<file path="src/rtl/mem_arb_pkg.sv">
// Shared types and constants for the cache/main-memory block arbiter.
// Optional round-robin arbitration is enabled with the MEM_ARB_RR_EN macro.
package mem_arb_pkg;

    localparam int BLOCK_W = 128;
    localparam int BADDR_W = 28;

    typedef enum logic [2:0] {
        IDLE,
        GRANT_I,
        GRANT_D,
        RESP_I,
        RESP_D
    } arb_state_t;

    localparam logic PORT_I = 1'b0;
    localparam logic PORT_D = 1'b1;

endpackage

</file>
<file path="src/rtl/mem_arb_select.sv">
// Combinational winner pick between the instruction and data requesters.
// MEM_ARB_RR_EN selects round-robin on ties; otherwise data always wins.
module mem_arb_select
    import mem_arb_pkg::*;
(
    input  logic i_req_i,
    input  logic i_req_d,
`ifdef MEM_ARB_RR_EN
    input  logic i_last_grant,
`endif
    output logic o_grant_valid,
    output logic o_grant_port
);

    always_comb begin
        o_grant_valid = i_req_i | i_req_d;
        o_grant_port  = PORT_I;
        if (i_req_i && i_req_d) begin
`ifdef MEM_ARB_RR_EN
            o_grant_port = (i_last_grant == PORT_I) ? PORT_D : PORT_I;
`else
            o_grant_port = PORT_D;
`endif
        end else if (i_req_d) begin
            o_grant_port = PORT_D;
        end
    end

endmodule

</file>
<file path="src/rtl/mem_arbiter.sv">
// Arbiter sharing one main-memory block port between the I-cache and D-cache.
// Build with MEM_ARB_RR_EN for round-robin tie-breaking (default: data first).
module mem_arbiter
    import mem_arb_pkg::*;
(
    input  logic               CLK,
    input  logic               RESET,
    input  logic               inst_read,
    input  logic [BADDR_W-1:0] inst_address,
    output logic [BLOCK_W-1:0] inst_readdata,
    output logic               inst_busywait,
    input  logic               data_read,
    input  logic               data_write,
    input  logic [BADDR_W-1:0] data_address,
    input  logic [BLOCK_W-1:0] data_writedata,
    output logic [BLOCK_W-1:0] data_readdata,
    output logic               data_busywait,
    output logic               mem_read,
    output logic               mem_write,
    output logic [BADDR_W-1:0] mem_address,
    output logic [BLOCK_W-1:0] mem_writedata,
    input  logic [BLOCK_W-1:0] mem_readdata,
    input  logic               mem_busywait
);

    arb_state_t         r_state;
    arb_state_t         w_next;
    logic               r_mem_read;
    logic               r_mem_write;
    logic [BADDR_W-1:0] r_mem_address;
    logic [BLOCK_W-1:0] r_mem_writedata;
    logic [BLOCK_W-1:0] r_inst_readdata;
    logic [BLOCK_W-1:0] r_data_readdata;
    logic               r_seen_busy;
    logic               w_req_d;
    logic               w_grant_valid;
    logic               w_grant_port;
    logic               w_done;

    assign w_req_d = data_read | data_write;
    // Memory may still show idle in the strobe cycle; only a busy-to-idle edge completes.
    assign w_done  = r_seen_busy & ~mem_busywait;

`ifdef MEM_ARB_RR_EN
    logic r_last_grant;

    always_ff @(posedge CLK or negedge RESET) begin
        if (!RESET) begin
            r_last_grant <= PORT_I;
        end else if (r_state == IDLE && w_grant_valid) begin
            r_last_grant <= w_grant_port;
        end
    end

    mem_arb_select u_select (
        .i_req_i       (inst_read),
        .i_req_d       (w_req_d),
        .i_last_grant  (r_last_grant),
        .o_grant_valid (w_grant_valid),
        .o_grant_port  (w_grant_port)
    );
`else
    mem_arb_select u_select (
        .i_req_i       (inst_read),
        .i_req_d       (w_req_d),
        .o_grant_valid (w_grant_valid),
        .o_grant_port  (w_grant_port)
    );
`endif

    always_ff @(posedge CLK or negedge RESET) begin
        if (!RESET) begin
            r_state <= IDLE;
        end else begin
            r_state <= w_next;
        end
    end

    always_comb begin
        w_next = r_state;
        case (r_state)
            IDLE: begin
                if (w_grant_valid) begin
                    w_next = (w_grant_port == PORT_D) ? GRANT_D : GRANT_I;
                end
            end
            GRANT_I: if (w_done) w_next = RESP_I;
            GRANT_D: if (w_done) w_next = RESP_D;
            RESP_I:  w_next = IDLE;
            RESP_D:  w_next = IDLE;
            default: w_next = IDLE;
        endcase
    end

    always_ff @(posedge CLK or negedge RESET) begin
        if (!RESET) begin
            r_mem_read      <= 1'b0;
            r_mem_write     <= 1'b0;
            r_mem_address   <= '0;
            r_mem_writedata <= '0;
            r_inst_readdata <= '0;
            r_data_readdata <= '0;
            r_seen_busy     <= 1'b0;
        end else begin
            case (r_state)
                IDLE: begin
                    if (w_grant_valid) begin
                        if (w_grant_port == PORT_D) begin
                            r_mem_address   <= data_address;
                            r_mem_writedata <= data_writedata;
                            r_mem_write     <= data_write;
                            r_mem_read      <= ~data_write;
                        end else begin
                            r_mem_address <= inst_address;
                            r_mem_write   <= 1'b0;
                            r_mem_read    <= 1'b1;
                        end
                    end
                end
                GRANT_I, GRANT_D: begin
                    if (mem_busywait) begin
                        r_seen_busy <= 1'b1;
                    end
                    if (w_done) begin
                        if (r_mem_read) begin
                            if (r_state == GRANT_I) begin
                                r_inst_readdata <= mem_readdata;
                            end else begin
                                r_data_readdata <= mem_readdata;
                            end
                        end
                        r_mem_read  <= 1'b0;
                        r_mem_write <= 1'b0;
                        r_seen_busy <= 1'b0;
                    end
                end
                default: begin
                end
            endcase
        end
    end

    assign mem_read      = r_mem_read;
    assign mem_write     = r_mem_write;
    assign mem_address   = r_mem_address;
    assign mem_writedata = r_mem_writedata;
    assign inst_readdata = r_inst_readdata;
    assign data_readdata = r_data_readdata;
    assign inst_busywait = inst_read & (r_state != RESP_I);
    assign data_busywait = w_req_d & (r_state != RESP_D);

endmodule

</file>
<file path="config.mk">
export PLATFORM = ihp-sg13g2
export DESIGN_NAME = mem_arbiter
export DESIGN_NICKNAME = d
export VERILOG_FILES = /design/src/rtl/mem_arb_pkg.sv /design/src/rtl/mem_arb_select.sv /design/src/rtl/mem_arbiter.sv
export SDC_FILE = /design/constraint.sdc
export NUM_CORES = 1
export LEC_CHECK = 0
export BUFFER_PORTS_ARGS = -buffer_cell sg13g2_buf_2
export CORE_AREA = 30 30 226 424
export DETAILED_ROUTE_END_ITERATION = 10
export DIE_AREA = 0 0 256 454
export GPL_ROUTABILITY_DRIVEN = 0
export PLACE_DENSITY = 0.65
export SKIP_CTS_REPAIR_TIMING = 1
export SLEW_MARGIN = 20
export SYNTH_ARGS = -nofsm -noshare
export SYNTH_HDL_FRONTEND = slang
export SYNTH_SLANG_ARGS = --single-unit
</file>
<file path="constraint.sdc">
create_clock -name CLK -period 1.3 [get_ports CLK]
set_input_delay 0.195 -clock CLK [delete_from_list [all_inputs] [get_ports CLK]]
set_output_delay 0.195 -clock CLK [all_outputs]
set_load 0.05 [all_outputs]
</file>
==> flow_summary.toml, run 1 <==
[outcome]
run_status = "completed"

[layout]
final_common_cell = "buf_2"
n_fill_cell = 3993
final_layout_size_suffix_gt1_frac = 0.4841
syn2layout_area_growth_pct = 33.22
nets = 2177
antenna_cells = 0
fin_util = 0.5258
final_cell_mix = "buf_2, mux2_1, dfrbpq_1"

[worst_setup_path]
crit_fanout = 6
rr_worst_depth = 7
r2r_start = "r_state[1]"
crit_arrival_ps = 1000
startpoint = "r_state[0]"
reg2reg_slack_ps = 130
critPathKind = "flop to output pin"
endpoint = "inst_busywait"
required_ps = 1110
worst_setup_path_end_kind = "output pin"
r2r_end = "data_readdata[80]"
critPathLaunchType = "flop"

[floorplanning]
die_area_um2 = 116200
io_pins = 734
start_util = 0.3947
nWellTaps = 0
rows = 104
chipHeight_um = 454
core-area_um2 = 76800
dieWidth_um = 256

[pwr]
powerDensity_nw_per_um2 = 1392
peakVddDrop_mv = 27.26
p_sw_uw = 17810
power_frac_seq = 0.465
pwr-share-clk = 0.197
p_leak_uw = 2.639
swShare = 0.3169
p_int_uw = 38390
pwr-share-comb = 0.337

[global_routing]
grt_pass1_wl_mm = 111.9
gr-total-overflow = 0
antenna_found_initial = 0
grt_max_degree = 9
grt_pass1_vias = 12457
grt_use_total = 0.09137

[timing]
min_period_ps = 1196
finalSetupViolCount = 0
finalHoldViolCount = 0
min_period_over_period = 0.9198
worst_pin_slew_ps = 292.7
fmax_mhz = 836.3
clock_skew_ps = 6.097
fin_setup_tns_ps = 0
slew_viol_final = 0
slew_headroom = 0.8833
rsz0062_at_grt = "no"
drv_fanout = 0
setup_slack_ps = 104.3

[synth]
synth_area_um2 = 30310
ys.flop_type = "dfrbpq_1"
synth-seq-cells = 418
synth.avg_cell_area_um2 = 32.25
syn_nets = 1258
ys_types = 27
yosysSeqAreaShare = 0.6756
synthCells = 940
yosysWarnings = 1

[detailed_routing]
routed-wl-metal3_mm = 56.10
wl_metal2_mm = 27.49
antenna_left = 0
first_pass_iters = 4
vias = 10452
drt-initial-drc-count = 310
wl_per_cell_um = 44.96
drc = 0
vias_per_cell = 5.616
wl_mm = 83.67
metal4_wirelength_um = 84

[clock_network]
cts_tree = "done"
cts-htree-levels = 3
path_clk_slew_ps = 20
clock_path_buffers = 3
cts_buffers = 62
clkLatencyLatePin_ps = 280
root_buffer = "buf_16"
cts_sinks = 418

[min_path]
hp-class = "primary input to flop"

[job]
maxCapViolations = 0

[placement]
port_buffers = 733
dp_hpwl_mm = 71.58
pre_cts_slack_ps = 14.34
-- flip-flops by register name, summed over array words and instances (netlist names) --
name,cells
data_readdata,128
inst_readdata,128
mem_address,28
mem_read,1
mem_write,1
mem_writedata,128
r_seen_busy,1
r_state,3
-- how the worst min path moves through the flow --
stage / from / endpoint / slack, ps / depth (start not counted)
floorplan: RESET / data_readdata[0] / 290 / 0
global placement: mem_write / mem_write / 300 / 1
detailed placement: inst_readdata[70] / inst_readdata[70] / 310 / 1
CTS: data_writedata[96] / mem_writedata[96] / 50 / 2
global route: data_writedata[78] / mem_writedata[78] / 60 / 2
finish: data_writedata[102] / mem_writedata[102] / 100 / 2
-- logic make-up after synthesis --
logic type      count (synthesis)  share of synthesized area
compound gates                  7                   0.002634
xor+xnor                        1                  0.0004789
mux                           441                     0.2645
simple gates                   19                   0.007183
buf+inv                        54                    0.04962
flops                         418                     0.6756
-- worst max-delay path: stages (launching register included) --
cell      delay (ps)
dfrbpq_1         210
buf_1            160
nand3b_1         100
and2_1            90
buf_2            150
-- power by group through the flow --
stage / sequential, µW / clock (µW) / combinational (µW)
after floorplan: 34000 / 0 / 4770
after global placement: 26200 / 0 / 19100
after detailed placement: 26200 / 0 / 19100
after CTS: 26200 / 11200 / 19100
after global routing: 26500 / 11600 / 19800
final: 26100 / 11100 / 19000
-- cell usage after synthesis (all sizes together) (3+ instances only) --
cell type / n / share of area
nor3: 3 / 0.0011
dfrbpq: 418 / 0.68
nand2: 3 / 0.00084
buf: 52 / 0.049
mux2: 441 / 0.26
nor2: 3 / 0.00084
a21o: 3 / 0.0013
-- layer usage --
metal,share of wire,global-route usage
Metal4,0.0010,0
Metal3,0.67,0.2181
Metal2,0.33,0.1365
Metal5,0,0
-- metrics by stage --
| step | total power (µW) | instances | instance area (µm²) | hold slack [ps] |
|---|---|---|---|---|
| after floorplan | 38760 | 940 | 30310 | 292.0 |
| after global placement | 45250 | 1795 | 37380 | 300.4 |
| after detailed placement | 45310 | 1795 | 37380 | 308.6 |
| after CTS | 56450 | 1861 | 40370 | 53.05 |
| after global routing | 57910 | 1861 | 40380 | 57.28 |
| final | 56200 | 1861 | 40380 | 100.8 |
-- layout make-up --
class | instances | area, µm² | area share
sequential | 418 | 20480 | 0.5071
clock buffer | 66 | 2994 | 0.07414
multi-input combinational | 468 | 8330 | 0.2063
inverter | 2 | 10.89 | 0.0002696
timing repair buffer | 907 | 8569 | 0.2122
No activity file was read; power rests on OpenSTA's default activity.
==> run 2, diff against run 1 <==
Settings changed: CAP_MARGIN from default to 0, CORE_AREA 30 30 226 424 to 30 30 307 310, DIE_AREA 0 0 256 454 to 0 0 337 340.
==> run 2 against run 1 <==
  * Hold slack gained 1.3 ps
  * Via count grew 4.4%
  * Highest routed layer unchanged
  * Register-to-register slack lost 20 ps
  * Critical path type is now flop to flop
  * Core utilization shrank 0.062 points
  * Clock-buffer cell count is the same
  * Clock power is essentially flat
  * Cell count grew 0.16%
  * Combinational power is essentially flat
  * Final area grew 0.58%
  * Largest cell class unchanged
==> flow_summary.toml, run 2 (same netlist as run 1, synthesis figures left out) <==
[pwr]
p_leak_uw = 2.666
peakVddDrop_mv = 30.89
finalPower_uw = 56450
powerDensity_nw_per_um2 = 1390

[detailed_routing]
wl_mm = 86.61
first_pass_iters = 4
drc = 0
vias = 10912
wl_per_cell_um = 46.47
vias_per_cell = 5.854
drt-initial-drc-count = 586
antenna_left = 0

[timing]
fmax_mhz = 838.3
fin_setup_tns_ps = 0
clock_skew_ps = 6.194
drv_fanout = 0
setup_slack_ps = 107.1
whs_ps = 102.1
slew_headroom = 0.8886
rsz0062_at_grt = "no"
min_period_over_period = 0.9176
min_period_ps = 1193
finalHoldViolCount = 0
worst_pin_slew_ps = 279.4
slew_viol_final = 0
finalSetupViolCount = 0

[outcome]
run_status = "completed"

[clock_network]
clkLatencyLatePin_ps = 280
cts_buffers = 62
path_clk_slew_ps = 30
cts_tree = "done"
clock_path_buffers = 3
cts-htree-levels = 3
root_buffer = "buf_16"
cts_sinks = 418

[global_routing]
grt_pass1_vias = 12430
grt_use_total = 0.09447
grt_max_degree = 9
grt_pass1_wl_mm = 116.0
gr-total-overflow = 0
antenna_found_initial = 0

[floorplanning]
start_util = 0.3919
io_pins = 734
dieWidth_um = 337
nWellTaps = 0
core-area_um2 = 77340
chipHeight_um = 340
die_area_um2 = 114600
rows = 74

[min_path]
hp-class = "primary input to flop"

[worst_setup_path]
crit_arrival_ps = 1360
crit_fanout = 8
worstPathCellList = "nor3_2 -> nor2b_2 -> buf_8 -> mux2_1"
critPathLaunchType = "flop"
cp_top_family = "simple AND/OR/NAND/NOR gates"
crit_slowest_cell = "nor2b_2"
critPathKind = "flop to flop"
critPathBufInv = 1
required_ps = 1460
cpPeakStageDelay_ps = 320
worst_setup_path_end_kind = "flop"

[placement]
pre_cts_slack_ps = 19.51
port_buffers = 733
dp_hpwl_mm = 73.79
placed_area_um2 = 37610

[layout]
final_area_um2 = 40620
antenna_cells = 0
multi_input_area_um2 = 8330
syn2layout_area_growth_pct = 33.99
final_layout_size_suffix_gt1_frac = 0.4936
seqCellArea_um2 = 20480
nets = 2180
n_fill_cell = 4012
final_cell_mix = "buf_2, mux2_1, dfrbpq_1"
final_common_cell = "buf_2"

[job]
maxCapViolations = 0
-- run 2: per-stage QoR --
stage,util,instances
after floorplan,-,940
after global placement,0.4863,1798
after detailed placement,0.4863,1798
after CTS,0.5251,1864
after global routing,0.5252,1864
final,0.5252,1864
-- run 2: area by class of cell --
cell class                      count  area share
Sequential cell                   418      0.5042
Timing Repair Buffer              910      0.2168
Inverter                            2   0.0002680
Multi-Input combinational cell    468      0.2051
Clock buffer                       66     0.07371
-- run 2: worst register-to-register path, stage by stage (launching register included) --
cell      delay, ps
dfrbpq_1        260
nor3_2          160
nor2b_2         320
buf_8           170
mux2_1          170
-- run 2: path summary, 6_finish.rpt --
| kind | startpoint | to | slack, ps | cells past startpoint |
|---|---|---|---|---|
| max | r_state[2] | mem_address[26] | 110 | 4 |
| min | data_writedata[115] | mem_writedata[115] | 100 | 2 |
| max reg2reg | r_state[2] | mem_address[26] | 110 | 4 |
| min reg2reg | mem_address[6] | mem_address[6] | 310 | 1 |
| max in group asynchronous | RESET | mem_address[22] | 540 | 4 |
| min in group asynchronous | RESET | mem_writedata[82] | 230 | 1 |
-- run 2: where the power goes --
group,internal (µW),switching [µW]
Sequential,24400,1820
Clock,7370,3770
Combinational,6690,12400
Total,38500,18000
-- run 2: layer usage --
metal   GRT usage  wire (µm)
Metal5          0          0
Metal4          0        785
Metal3     0.1637      41710
Metal2     0.2187      44120
==> run 3, diff against run 2 <==
Clock period 1.3 ns to 1.24 ns, I/O delays scaled along.
==> run 3 against run 2 <==
  * First-iteration DRC count shrank 21%
  * Worst setup slack lost 4.6 ps
  * Hold slack lost 8.4 ps
  * Critical path type is now flop to output pin
  * Critical endpoint is now inst_busywait
  * Highest routed layer is now Metal5
==> flow_summary.toml, run 3 (same netlist as run 1, synthesis figures left out) <==
[detailed_routing]
vias_per_cell = 5.878
antenna_left = 0
first_pass_iters = 4
drt-initial-drc-count = 461
wl_per_cell_um = 45.98
drc = 0
vias = 10981
wl_mm = 85.89

[clock_network]
cts_buffers = 62
path_clk_slew_ps = 30
clkLatencyLatePin_ps = 290
root_buffer = "buf_16"
cts-htree-levels = 3
cts_tree = "done"
clock_path_buffers = 3
cts_sinks = 418

[layout]
final_cell_mix = "buf_2, mux2_1, dfrbpq_1"
final_common_cell = "buf_2"
syn2layout_area_growth_pct = 34.92
antenna_cells = 0
n_fill_cell = 3983
final_layout_size_suffix_gt1_frac = 0.4930
nets = 2184

[timing]
slew_viol_final = 0
finalHoldViolCount = 0
fin_setup_tns_ps = 0
fmax_mhz = 879.2
whs_ps = 93.69
finalSetupViolCount = 0
rsz0062_at_grt = "no"
drv_fanout = 0
clock_skew_ps = 8.240
min_period_ps = 1137
slew_headroom = 0.9001
min_period_over_period = 0.9173
worst_pin_slew_ps = 250.4

[worst_setup_path]
worst_setup_path_end_kind = "output pin"
crit_slowest_cell = "dfrbpq_1"
crit_fanout = 5
crit_arrival_ps = 950
worstPathCellList = "buf_2 -> nand3b_1 -> and2_1 -> buf_4"
critPathLaunchType = "flop"
required_ps = 1050
critPathKind = "flop to output pin"
cpPeakStageDelay_ps = 230

[floorplanning]
dieWidth_um = 337
io_pins = 734
nWellTaps = 0
rows = 74
chipHeight_um = 340
die_area_um2 = 114600
core-area_um2 = 77340
start_util = 0.3919

[pwr]
power_frac_seq = 0.463
peakVddDrop_mv = 30.58
p_int_uw = 40510
pwr-share-clk = 0.196
p_sw_uw = 18810
p_leak_uw = 2.659
powerDensity_nw_per_um2 = 1451
pwr-share-comb = 0.341
swShare = 0.3171

[global_routing]
gr-total-overflow = 0
antenna_found_initial = 0
grt_pass1_wl_mm = 115.5
grt_use_total = 0.09383
grt_pass1_vias = 12451
grt_max_degree = 9

[outcome]
run_status = "completed"

[job]
maxCapViolations = 0

[placement]
dp_hpwl_mm = 73.57
port_buffers = 733

[min_path]
hp-class = "primary input to flop"
==> run 3: routing by layer <==
layer | part of all wire | routed length (µm) | vias to the layer above | global-route usage
Metal4 | 0.011 | 903 | 6 | 0
Metal3 | 0.48 | 41450 | 102 | 0.1635
Metal5 | 0.00028 | 24 | - | 0
Metal2 | 0.51 | 43500 | 5312 | 0.2161
Metal1 | - | - | 5561 | -
==> run 3: worst paths after layout <==
kind / from / endpoint / slack [ps] / cells after the start
worst max-delay path: r_state[2] / inst_busywait / 100 / 4
max in group asynchronous: RESET / inst_readdata[100] / 440 / 5
worst max register to register: r_state[1] / data_readdata[96] / 110 / 7
worst min register to register: r_state[0] / r_state[2] / 290 / 1
worst min-delay path: data_writedata[12] / mem_writedata[12] / 90 / 2
min in group asynchronous: RESET / mem_writedata[33] / 200 / 2
==> run 3: power groups by stage <==
stage | Combinational (µW) | Clock [µW] | Sequential [µW]
final | 20200 | 11600 | 27500
after CTS | 20300 | 11800 | 27500
after floorplan | 5000 | 0 | 35600
after global routing | 21000 | 12200 | 27900
after global placement | 20200 | 0 | 27500
after detailed placement | 20200 | 0 | 27600
==> run 3: area by class of cell <==
cell class,instances,area [µm²],share of cell area
Clock buffer,66,2994,0.07321
Inverter,2,10.89,0.0002662
Multi-Input combinational cell,468,8344,0.2040
Sequential cell,418,20480,0.5008
Timing Repair Buffer,914,9067,0.2217
==> run 3: critical path: cells and delay by family, from the launching register on <==
kind / cells / cell delay (ps)
flops: 1 / 230
simple gates: 2 / 180
buf+inv: 2 / 260
==> run 3: per-stage QoR <==
stage          setup WS (ps)    util  power, µW  std cells  instance area, µm²
3_5_place_dp          -47.46  0.4895      47860       1802               37860
5_1_grt                1.834  0.5288      61050       1868               40890
3_3_place_gp          -49.94  0.4894      47690       1801               37850
4_1_cts               -69.17  0.5282      59580       1868               40850
6_report               102.5  0.5288      59330       1868               40890
2_1_floorplan          61.84       -      40640        940               30310
